--- config.mk ---
export PLATFORM = ihp-sg13g2
export DESIGN_NAME = ram_access_arbiter
export DESIGN_NICKNAME = d
export VERILOG_FILES = /design/src/rtl/ram_access_arbiter.sv
export SDC_FILE = /design/constraint.sdc
export NUM_CORES = 1
export LEC_CHECK = 0
export BUFFER_PORTS_ARGS = -buffer_cell sg13g2_buf_2
export CORE_MARGIN = 22
export CORE_UTILIZATION = 47
export CTS_CLUSTER_SIZE = 6
export DETAILED_ROUTE_END_ITERATION = 10
export MAX_ROUTING_LAYER = Metal4
export PLACE_DENSITY = 0.87
export RECOVER_POWER = 50
export SYNTH_ARGS = -nofsm -noshare
export SYNTH_HDL_FRONTEND = slang
export SYNTH_SLANG_ARGS = --single-unit
--- constraint.sdc ---
create_clock -name clk -period 0.9 [get_ports clk]
set_input_delay 0.09 -clock clk [delete_from_list [all_inputs] [get_ports clk]]
set_output_delay 0.09 -clock clk [all_outputs]
set_load 0.02 [all_outputs]
--- src/rtl/ram_access_arbiter.sv ---
// Two-port req/ack front end that sequences the 1024x10 RAM strobes (address load, then write/read).
// Define ARB_ROUND_ROBIN_EN for round-robin tie-break; default build is fixed priority (port 0 wins).
module ram_access_arbiter #(
  parameter int AW = 10,
  parameter int DW = 10
) (
  input  logic          clk,
  input  logic          reset,
  input  logic          req0,
  input  logic          req1,
  input  logic          we0,
  input  logic          we1,
  input  logic [AW-1:0] addr0,
  input  logic [AW-1:0] addr1,
  input  logic [DW-1:0] wdata0,
  input  logic [DW-1:0] wdata1,
  output logic          ack0,
  output logic          ack1,
  output logic [DW-1:0] rdata0,
  output logic [DW-1:0] rdata1,
  output logic          busy,
  output logic [AW-1:0] ram_address,
  output logic [DW-1:0] ram_data_in,
  output logic          ram_EN_AddressRegRead,
  output logic          ram_EN_write_to_RAM,
  output logic          ram_EN_read_from_RAM,
  input  logic [DW-1:0] ram_data_out
);

  typedef enum logic [1:0] {IDLE, LOAD_ADDR, ACCESS, RESPOND} state_e;

  state_e          state_q, state_d;
  logic            gnt_q, gnt_d;
  logic            we_q, we_d;
  logic [AW-1:0]   addr_q, addr_d;
  logic [DW-1:0]   wdata_q, wdata_d;
  logic [DW-1:0]   rdata0_q, rdata0_d;
  logic [DW-1:0]   rdata1_q, rdata1_d;
  logic            win;

`ifdef ARB_ROUND_ROBIN_EN
  logic            last_grant_q, last_grant_d;

  always_comb begin
    if (req0 && req1) win = ~last_grant_q;
    else              win = ~req0;
  end
`else
  always_comb begin
    win = ~req0;
  end
`endif

  // NOTE: every signal written here gets a default first, so no path can infer a latch.
  always_comb begin
    state_d  = state_q;
    gnt_d    = gnt_q;
    we_d     = we_q;
    addr_d   = addr_q;
    wdata_d  = wdata_q;
    rdata0_d = rdata0_q;
    rdata1_d = rdata1_q;
`ifdef ARB_ROUND_ROBIN_EN
    last_grant_d = last_grant_q;
`endif
    unique case (state_q)
      IDLE: begin
        if (req0 || req1) begin
          state_d = LOAD_ADDR;
          gnt_d   = win;
          we_d    = win ? we1    : we0;
          addr_d  = win ? addr1  : addr0;
          wdata_d = win ? wdata1 : wdata0;
`ifdef ARB_ROUND_ROBIN_EN
          last_grant_d = win;
`endif
        end
      end
      LOAD_ADDR: state_d = ACCESS;
      ACCESS: begin
        state_d = RESPOND;
        if (!we_q) begin
          if (gnt_q) rdata1_d = ram_data_out;
          else       rdata0_d = ram_data_out;
        end
      end
      RESPOND: state_d = IDLE;
      default: state_d = IDLE;
    endcase
  end

  // NOTE: sequential state uses non-blocking assignments; reset is synchronous and clears every flop.
  always_ff @(posedge clk) begin
    if (reset) begin
      state_q  <= IDLE;
      gnt_q    <= 1'b0;
      we_q     <= 1'b0;
      addr_q   <= '0;
      wdata_q  <= '0;
      rdata0_q <= '0;
      rdata1_q <= '0;
`ifdef ARB_ROUND_ROBIN_EN
      last_grant_q <= 1'b1;
`endif
    end else begin
      state_q  <= state_d;
      gnt_q    <= gnt_d;
      we_q     <= we_d;
      addr_q   <= addr_d;
      wdata_q  <= wdata_d;
      rdata0_q <= rdata0_d;
      rdata1_q <= rdata1_d;
`ifdef ARB_ROUND_ROBIN_EN
      last_grant_q <= last_grant_d;
`endif
    end
  end

  // NOTE: strobes and acks are gated by ~reset so a reset cycle never touches the RAM or a requester.
  always_comb begin
    ram_address           = '0;
    ram_data_in           = '0;
    ram_EN_AddressRegRead = 1'b0;
    ram_EN_write_to_RAM   = 1'b0;
    ram_EN_read_from_RAM  = 1'b0;
    ack0                  = 1'b0;
    ack1                  = 1'b0;
    busy                  = (state_q != IDLE);
    unique case (state_q)
      LOAD_ADDR: begin
        ram_address           = addr_q;
        ram_EN_AddressRegRead = ~reset;
      end
      ACCESS: begin
        ram_address = addr_q;
        if (we_q) begin
          ram_data_in         = wdata_q;
          ram_EN_write_to_RAM = ~reset;
        end else begin
          ram_EN_read_from_RAM = ~reset;
        end
      end
      RESPOND: begin
        ack0 = ~gnt_q & ~reset;
        ack1 =  gnt_q & ~reset;
      end
      default: ;
    endcase
  end

  assign rdata0 = rdata0_q;
  assign rdata1 = rdata1_q;

endmodule

Yosys cells after proc, flatten, opt, wreduce, memory -nomap -nowiden
Index checks and enable logic that the tools add are counted.
W data, S select, Z words.
{"block": "word_totals", "regBits": 44, "out_inout_bits": 46, "wordCells": 39}
{"block": "classes", "eq_ne": 4, "n_mux": 15, "bitwise_logic": 6, "reduce_logical": 7}
{"cell": "$mux W10", "count": 5}
{"cell": "$mux W1", "count": 8}
{"cell": "$pmux W2 S4", "count": 1}
{"cell": "$reduce_and A3 Y1", "count": 2}
{"cell": "$eq A2 B2 Y1 const B", "count": 2}
{"cell": "$not A1 Y1", "count": 4}
{"cell": "$and A1 B1 Y1", "count": 2}
{"cell": "$eq A2 B1 Y1 const B", "count": 1}
{"cell": "$logic_not A2 Y1", "count": 1}
{"cell": "$mux W2", "count": 1}
{"cell": "$ne A2 B2 Y1 const B", "count": 1}
{"cell": "$reduce_and A2 Y1", "count": 1}
{"cell": "$reduce_bool A2 Y1", "count": 1}
{"cell": "$reduce_or A2 Y1", "count": 1}
{"cell": "$logic_or A1 B1 Y1", "count": 1}

Depth between registers and ports, before layout
Gate-level depths: netlist (run 1).
{"block": "depth", "depth_word": 3, "mapped_depth": 6, "ltp_nobuf": 4}

Least setup slack after synthesis (run 1)
No wires, ideal clock.
{"block": "synth_timing", "path_kind": "register to register", "startpoint": "register state_q[0]", "endpoint": "register addr_q[0]", "setup_time_ps": 130, "t_arrival_ps": 729, "t_required_ps": 770, "path_slack_ps": 41, "path_stages_with_launch": 7, "synth_period_minus_slack_ps": 859, "path_cell_list": "dfrbpq_1 > buf_16 > nor2_2 > inv_4 > buf_8 > nor3_2 > nor3_2"}
{"block": "synth_between", "elab_chain_len": 2}
{"item": "start, declared", "line_no": "32", "rtl": "state_e state_q, state_d;"}
{"item": "start signal, assigned", "line_no": "106", "rtl": "state_q <= state_d;"}
{"item": "$logic_not A2 Y1", "line_no": "66", "rtl": "unique case (state_q)"}
{"item": "$reduce_and A2 Y1 (no line)"}
{"item": "end signal, assigned", "line_no": "109", "rtl": "addr_q <= addr_d;"}
{"item": "end, declared", "line_no": "35", "rtl": "logic [AW-1:0] addr_q, addr_d;"}
Every way passes these cells.
A chain may end at the register's enable or synchronous reset.

Final worst setup path (run 1)
{"block": "layout_timing", "startpoint": "register state_q[0]", "endpoint": "output ram_data_in[1]"}
{"block": "layout_between", "elab_chain_len": 2}
{"item": "$eq A2 B2 Y1", "line_no": "129", "rtl": "unique case (state_q)"}
{"item": "$mux W10", "line_no": "129"}
{"item": "end, declared", "line_no": "23", "rtl": "output logic [DW-1:0] ram_data_in,"}
Every way passes these cells.

==> impl_metrics.yaml, run 1 <==
timing:
  setup_viol: 67
  slew-limit-headroom_pct: 91.14
  grt_setup_unrepaired: "true"
  clock_skew_ns: 0.007932
  tightest_slew_ns: 0.2221
  fin_ws_ns: -0.1983
  drv_fanout: 0
  finalHoldViolations: 0
  slew_viol_final: 0
  post-route-min-period_ns: 1.098
  clock.fmax_mhz: 910.5
  finalCritPeriodShare_pct: 122.0
critical_path:
  worstSetupPathType: "reg2out"
  path_depth: 6
  cp-start-kind: "flop"
  path_max_fanout: 8
  crit_slowest_cell: "dfrbpq_2"
  reg2reg_depth: 7
  required_ns: 0.81
  cp_cell_sequence: "buf_1, buf_2, nor2_2, buf_8, and2_1, buf_2"
  arrival_ns: 1.01
  cpMostUsedCell: "buf_2"
  end_kind: "primary output"
  critical_path.top_delay_family: "buffers and inverters"
  path_buf_inv: 4
  max_stage_delay_ns: 0.21
grt:
  grt_pass1_wl_mm: 17.32
  grt_pass1_vias: 2438
  grt_overflow: 0
  grt_max_degree: 9
  grtUsageTotal_pct: 10.33
  antenna_found_initial: 0
drt:
  wl_per_cell_um: 27.77
  vias: 2327
  vias_per_cell: 5.325
  top_layer_used: "Metal4"
  wl_metal4_um: 401
  drt_iter0_markers: 127
  dr_wl_metal3_mm: 4.946
  drtPass1Iterations: 4
  ant_nets: 0
  wl_mm: 12.14
  drt-metal2-wl_mm: 6.787
  drcViolationCount: 0
logic_synthesis:
  syn_area_um2: 4837
  synth_seq_cells: 44
  synth_area_leader_cell: "dfrbpq_1"
  synthTopCellsByArea: "dfrbpq_1, nor3_2, mux2_1"
  syn_area_per_cell_um2: 19.66
  synth_cell_types: 25
  postSynthCellCount: 246
  yosys.area.top_type_share_pct: 44.56
  yosys_warnings: 1
  ys_seq_area_share_pct: 44.56
  synth-main-ff-cell: "dfrbpq_1"
layout:
  fillers: 412
  regArea_um2: 2161
  drive_above_1_share_pct: 53.09
  layout_common_cells: "buf_2, tiehi, dfrbpq_1"
  multi_input_area_um2: 2428
  design_area_um2: 7147
  antennaDiodeCount: 0
  area_delta_synth_final_pct: 47.75
  mostFrequentLayoutCell: "buf_2"
  nNetsFinal: 491
placed_design:
  dpl-instance-area_um2: 6149
  place_ws_ns: -0.01129
  routabilityCongestion: 0.7198
  io_buffer_count: 101
  hpwl_mm: 8.797
cts:
  clkTransAtPathRegs_ns: 0.05
  root_buffer: "buf_4"
  cts.sinks: 44
  cts_tree: "done"
  clock_latency_ns: 0.23
  cts_made_buffers: 9
  clk_path_buf_depth: 2
  cts_max_level: 3
floorplanning:
  dieArea_um2: 21160
  fp.dieW_um: 145.5
  die_h_um: 145.5
  core_um2: 9954
  io_pins: 102
  row_count: 26
  start_util_pct: 48.60
  taps: 0
status:
  violations: "negative setup slack"
  status: "finished with violations"
pwr:
  worst_ir_drop_vdd_v: 0.005856
  leakage_uw: 0.2488
  power_density_nw_per_um2: 704.4
run:
  drv_cap: 0
hold_path:
  hold_path.class: "in2reg"
  min_path_cells: 3
[layout make-up]
class / count / share of cell area [%]
timing repair buffer: 159 / 28.76
sequential: 44 / 30.24
clock inverter: 4 / 0.3046
clock buffer: 9 / 1.828
tie: 44 / 4.468
inverter: 4 / 0.4316
multi-input combinational: 173 / 33.97
[per-layer routing]
metal   global-route usage, %  vias up
Metal2                  19.34     1047
Metal1                      -     1215
Metal5                      -        -
Metal4                      0        0
Metal3                  11.33       65
[worst register-to-register path: stages, from the launching register on]
cell and delay [ns]:
dfrbpq_2 0.21, buf_1 0.08, buf_1 0.07, nor2_2 0.12
buf_2 0.12, buf_8 0.07, nand2_2 0.06, a221oi_1 0.18
[registers in the layout, summed over array words and instances (netlist names)]
name and count:
addr_q 10, rdata0 10, rdata1 10, wdata_q 10
state_q 2, gnt_q 1, we_q 1
[worst paths after layout]
path                           startpoint                       to  slack [ns]
setup / recovery  state_q[0]$_SDFFE_PP0P_           ram_data_in[1]       -0.20
hold / removal                       req1       gnt_q$_SDFFE_PP0P_        0.12
setup reg to reg  state_q[1]$_SDFFE_PP0P_       gnt_q$_SDFFE_PP0P_       -0.16
hold reg to reg   wdata_q[5]$_SDFFE_PP0P_  wdata_q[5]$_SDFFE_PP0P_        0.30
[metrics by stage]
stage	hold WS [ns]	cells	setup TNS [ns]	power, µW	util [%]
final	0.1158	437	-6.802	5034	71.80
after global routing	0.09334	437	-10.87	5217	71.80
after CTS	0.07801	431	-2.688	4896	69.12
after detailed placement	0.2907	404	-0.05600	3834	61.78
after global placement	0.2806	404	0	3798	61.78
after floorplan	0.2015	289	0	3576	-
[cell families after synthesis]
group | after synthesis | synth area share [%]
and+or+nand+nor | 109 | 26.07
DFF | 44 | 44.56
muxes | 41 | 16.05
buffers and inverters | 28 | 8.515
AOI/OAI and AO/OA | 22 | 4.351
xor gates and xnor gates | 1 | 0.3001
other | 1 | 0.1500
[cell usage after synthesis (all sizes together) (2+ instances only)]
| master | number |
|---|---|
| a21oi | 21 |
| mux2 | 41 |
| inv | 4 |
| nor4 | 3 |
| nand2 | 2 |
| nor2 | 5 |
| nor3 | 45 |
| nand3 | 2 |
| dfrbpq | 44 |
| and2 | 20 |
| buf | 24 |
| nor2b | 31 |
[where the power goes]
group	switching [µW]	total [µW]	internal, µW
Sequential	69.9	2920	2850
Combinational	571	1290	721
Clock	442	823	381
[repair_timing]
| item | CTS | global route |
|---|---|---|
| resized for setup | 52 | 34 |
| hold buffers | 0 | 0 |
| setup endpoints to repair | 35 | 66 |
| endpoints found under the hold margin | 0 | 0 |
| cloned | 0 | 0 |
| setup buffers | 14 | 7 |
| pin swaps | 21 | 23 |
Power figures use the tool's default switching activity.
==> run 2: changes to the inputs <==
--- a/config.mk
+++ b/config.mk
@@ -7,12 +7,14 @@
 export LEC_CHECK = 0
 export BUFFER_PORTS_ARGS = -buffer_cell sg13g2_buf_2
 export CORE_MARGIN = 22
-export CORE_UTILIZATION = 47
+export CORE_UTILIZATION = 40
 export CTS_CLUSTER_SIZE = 6
 export DETAILED_ROUTE_END_ITERATION = 10
 export MAX_ROUTING_LAYER = Metal4
-export PLACE_DENSITY = 0.87
+export PLACE_DENSITY = 0.77
 export RECOVER_POWER = 50
+export SETUP_SLACK_MARGIN = 0.2
+export SKIP_CTS_REPAIR_TIMING = 1
 export SYNTH_ARGS = -nofsm -noshare
 export SYNTH_HDL_FRONTEND = slang
 export SYNTH_SLANG_ARGS = --single-unit
==> impl_metrics.yaml, run 2 (synthesized netlist as in run 1, its figures left out) <==
grt:
  grt_pass1_vias: 2345
  grt_overflow: 0
  grt_max_degree: 9
  antenna_found_initial: 0
  grt_pass1_wl_mm: 15.92
  grtUsageTotal_pct: 8.437
timing:
  clock.fmax_mhz: 900.3
  slew_viol_final: 0
  worst_hold_slack_ns: 0.04685
  finalHoldViolations: 0
  fin_ws_ns: -0.2107
  slew-limit-headroom_pct: 92.70
  drv_fanout: 0
  finalCritPeriodShare_pct: 123.4
  post-route-min-period_ns: 1.111
  clock_skew_ns: 0.008881
  tightest_slew_ns: 0.1831
  setup_viol: 67
  grt_setup_unrepaired: "true"
critical_path:
  r2r_setup_slack_ns: -0.15
  arrival_ns: 1.02
  r2r-start: "state_q[0]$_SDFFE_PP0P_"
  end_kind: "primary output"
  path_max_fanout: 8
  reg2reg_depth: 8
  worstSetupPathType: "reg2out"
  cp-start-kind: "flop"
  required_ns: 0.81
  r2r-end: "wdata_q[4]$_SDFFE_PP0P_"
pwr:
  worst_ir_drop_vdd_v: 0.005981
  leakage_uw: 0.3397
  power_density_nw_per_um2: 704.9
floorplanning:
  taps: 0
  die_h_um: 154.0
  dieArea_um2: 23710
  core_um2: 11580
  row_count: 28
  io_pins: 102
  fp.dieW_um: 154.0
  start_util_pct: 41.76
placed_design:
  place_ws_ns: -0.01079
  hpwl_mm: 8.731
  routabilityCongestion: 0.6935
  io_buffer_count: 101
drt:
  vias_per_cell: 5.135
  drcViolationCount: 0
  ant_nets: 0
  drt_iter0_markers: 101
  wl_per_cell_um: 26.20
  wl_mm: 11.43
  vias: 2239
  drtPass1Iterations: 4
cts:
  root_buffer: "buf_4"
  cts_made_buffers: 9
  cts_max_level: 3
  cts.sinks: 44
  clock_latency_ns: 0.23
  cts_tree: "done"
  clk_path_buf_depth: 2
  clkTransAtPathRegs_ns: 0.05
status:
  violations: "negative setup slack"
  status: "finished with violations"
hold_path:
  hold_end: "gnt_q$_SDFFE_PP0P_"
  hold_path.class: "in2reg"
  min_path_cells: 3
  holdCritStartpoint: "req1"
layout:
  layout_common_cells: "buf_2, tiehi, nor3_2"
  nNetsFinal: 490
  antennaDiodeCount: 0
  regArea_um2: 2161
  area_delta_synth_final_pct: 47.60
  multi_input_area_um2: 2408
  drive_above_1_share_pct: 52.98
  fillers: 585
  utilization_pct: 61.64
  mostFrequentLayoutCell: "buf_2"
run:
  drv_cap: 0
[run 2: worst max path at each step]
stage | startpoint | slack, ns | depth (start not counted) | endpoint
2_1_floorplan | state_q[0]$_SDFFE_PP0P_ | 0.08 | 6 | addr_q[0]$_SDFFE_PP0P_
3_3_place_gp | state_q[1]$_SDFFE_PP0P_ | 0.004 | 4 | ram_address[4]
3_5_place_dp | state_q[1]$_SDFFE_PP0P_ | -0.01 | 4 | wdata_q[4]$_SDFFE_PP0P_
4_1_cts | state_q[1]$_SDFFE_PP0P_ | -0.27 | 4 | ram_address[4]
5_1_grt | state_q[1]$_SDFFE_PP0P_ | -0.27 | 4 | ram_address[5]
6_report | state_q[1]$_SDFFE_PP0P_ | -0.21 | 4 | ram_address[5]
[run 2: layout make-up]
| class | count | share of cell area, % |
|---|---|---|
| multi-input combinational | 173 | 33.72 |
| clock buffer | 9 | 1.830 |
| tie | 44 | 4.473 |
| timing repair buffer | 158 | 28.97 |
| clock inverter | 4 | 0.3050 |
| inverter | 4 | 0.4320 |
| sequential | 44 | 30.27 |
[run 2: through the flow]
| stage | std cells | TNS (ns) | instance area, µm² | power [µW] |
|---|---|---|---|---|
| 2_1_floorplan | 289 | 0 | 5258 | 3618 |
| 3_3_place_gp | 407 | 0 | 6174 | 3796 |
| 3_5_place_dp | 407 | -0.07125 | 6174 | 3819 |
| 4_1_cts | 420 | -5.264 | 6327 | 4648 |
| 5_1_grt | 436 | -11.53 | 7140 | 5231 |
| 6_report | 436 | -8.323 | 7140 | 5033 |
[run 2: report_power, final]
part	switching (µW)	total (µW)	internal, µW
clock network	454	836	381
logic	534	1280	746
registers	69.4	2920	2850
[run 2: layer usage]
| layer | vias up | routed length, µm | GRT usage (%) | part of all wire [%] |
|---|---|---|---|---|
| Metal1 | 1216 | - | - | - |
| Metal2 | 1003 | 7058 | 16.38 | 62 |
| Metal3 | 20 | 4267 | 8.808 | 37 |
| Metal4 | 0 | 99 | 0 | 0.87 |
| Metal5 | - | 0 | - | 0 |
[run 2: worst max-delay path: stages (launching register included)]
cell,delay (ns)
dfrbpq_2,0.25
xor2_1,0.21
buf_2,0.14
and2_2,0.12
buf_8,0.08
==> run 3: changes to the inputs <==
--- a/config.mk
+++ b/config.mk
@@ -5,7 +5,7 @@
 export SDC_FILE = /design/constraint.sdc
 export NUM_CORES = 1
 export LEC_CHECK = 0
-export BUFFER_PORTS_ARGS = -buffer_cell sg13g2_buf_2
+export BUFFER_PORTS_ARGS = -buffer_cell sg13g2_buf_4
 export CORE_MARGIN = 22
 export CORE_UTILIZATION = 40
 export CTS_CLUSTER_SIZE = 6
@@ -13,6 +13,7 @@
 export MAX_ROUTING_LAYER = Metal4
 export PLACE_DENSITY = 0.77
 export RECOVER_POWER = 50
+export REMOVE_ABC_BUFFERS = 1
 export SETUP_SLACK_MARGIN = 0.2
 export SKIP_CTS_REPAIR_TIMING = 1
 export SYNTH_ARGS = -nofsm -noshare
==> impl_metrics.yaml, run 3 (synthesized netlist as in run 1, its figures left out) <==
hold_path:
  holdCritStartpoint: "req1"
  hold_path.class: "in2reg"
pwr:
  leakage_uw: 0.3309
  finalPower_uw: 5102
  power_frac_comb_pct: 26.6
  p_int_uw: 4032
  pwr-share-seq_pct: 57.2
  clkPwrFrac_pct: 16.2
  worst_ir_drop_vdd_v: 0.01534
  power_density_nw_per_um2: 679.0
  swShare_pct: 20.97
  p_switching_uw: 1070
critical_path:
  path_max_fanout: 5
  cp-start-kind: "flop"
  required_ns: 0.81
  r2r-start: "state_q[0]$_SDFFE_PP0P_"
  cp_cell_sequence: "buf_8, nand2_2, nor2_2, buf_2, and2_1, buf_8"
  end_kind: "primary output"
  arrival_ns: 1.00
  worstSetupPathType: "reg2out"
  crit_start: "state_q[1]$_SDFFE_PP0P_"
  max_stage_delay_ns: 0.22
  cpMostUsedCell: "buf_8"
  crit_slowest_cell: "dfrbpq_2"
drt:
  drtPass1Iterations: 4
  wl_mm: 11.74
  wl_per_cell_um: 27.18
  top_layer_used: "Metal4"
  dr_wl_metal3_mm: 4.295
  vias: 2176
  drcViolationCount: 0
  vias_per_cell: 5.037
  ant_nets: 0
  drt-metal2-wl_mm: 7.333
  wl_metal4_um: 110
  drt_iter0_markers: 122
layout:
  drive_above_1_share_pct: 50.69
  antennaDiodeCount: 0
  finalNonFillerCells: 432
  layout_common_cells: "buf_4, tiehi, nor3_2"
  fillers: 557
  area_delta_synth_final_pct: 55.33
  mostFrequentLayoutCell: "buf_4"
  nNetsFinal: 486
cts:
  cts_tree: "done"
  cts_made_buffers: 9
  clock_latency_ns: 0.23
  cts_max_level: 3
  root_buffer: "buf_4"
  clk_path_buf_depth: 2
  cts.sinks: 44
  clkTransAtPathRegs_ns: 0.05
floorplanning:
  row_count: 28
  core_um2: 11580
  start_util_pct: 41.76
  fp.dieW_um: 154.0
  dieArea_um2: 23710
  die_h_um: 154.0
  io_pins: 102
  taps: 0
timing:
  finalCritPeriodShare_pct: 121.3
  grt_setup_unrepaired: "true"
  clock_skew_ns: 0.004273
  slew-limit-headroom_pct: 92.23
  drv_fanout: 0
  setup_viol: 57
  tightest_slew_ns: 0.1949
  slew_viol_final: 0
  post-route-min-period_ns: 1.091
  tns_ns: -4.463
  clock.fmax_mhz: 916.2
  fin_ws_ns: -0.1914
  finalHoldViolations: 0
grt:
  grt_overflow: 0
  grt_max_degree: 9
  grtUsageTotal_pct: 8.982
  grt_pass1_wl_mm: 16.67
  antenna_found_initial: 0
  grt_pass1_vias: 2347
run:
  drv_cap: 0
status:
  status: "finished with violations"
  violations: "negative setup slack"
placed_design:
  io_buffer_count: 101
  hpwl_mm: 9.084
  place_ws_ns: -0.03751
  dpl.cell_count: 402
  routabilityCongestion: 0.6684
## run 3: worst max-delay path, delay by kind of cell (launching register included)
family,cells,cell delay (ns)
flops,1,0.22
buf+inv,3,0.28
simple gates,3,0.27
## run 3: worst paths after layout
path                             to  slack [ns]  cells after the start
max                  ram_data_in[2]       -0.19                      6
min              gnt_q$_SDFFE_PP0P_        0.04                      3
max reg2reg  addr_q[8]$_SDFFE_PP0P_       -0.06                      7
min reg2reg  addr_q[9]$_SDFFE_PP0P_        0.29                      2
## run 3: per-layer routing
layer	up-vias	global-route usage [%]
Metal2	958	18.06
Metal3	16	8.911
Metal5	-	-
Metal1	1202	-
Metal4	0	0
## run 3: cell type report
type                       count  area, µm²  share of cell area (%)
clock buffer                   9      130.6                   1.739
clock inverter                 4      21.77                  0.2898
inverter                       4      52.62                  0.7003
multi-input combinational    173       2402                   31.97
sequential                    44       2161                   28.76
tie                           44      319.3                   4.250
timing repair buffer         154       2426                   32.29
## run 3: per-stage QoR
stage / area, µm² / utilization, % / hold WS [ns]
global placement: 6595 / 56.94 / 0.2803
detailed placement: 6595 / 56.94 / 0.2791
CTS: 6748 / 58.26 / 0.03326
floorplan: 4765 / - / 0.1428
finish: 7513 / 64.87 / 0.03853
global route: 7513 / 64.87 / 0.01633
## run 3: power by group through the flow
stage	Combinational, µW	Sequential, µW	Clock [µW]
floorplan	482	2940	0
finish	1360	2920	827
detailed placement	964	2940	0
global route	1440	2930	928
global placement	942	2940	0
CTS	969	2910	851
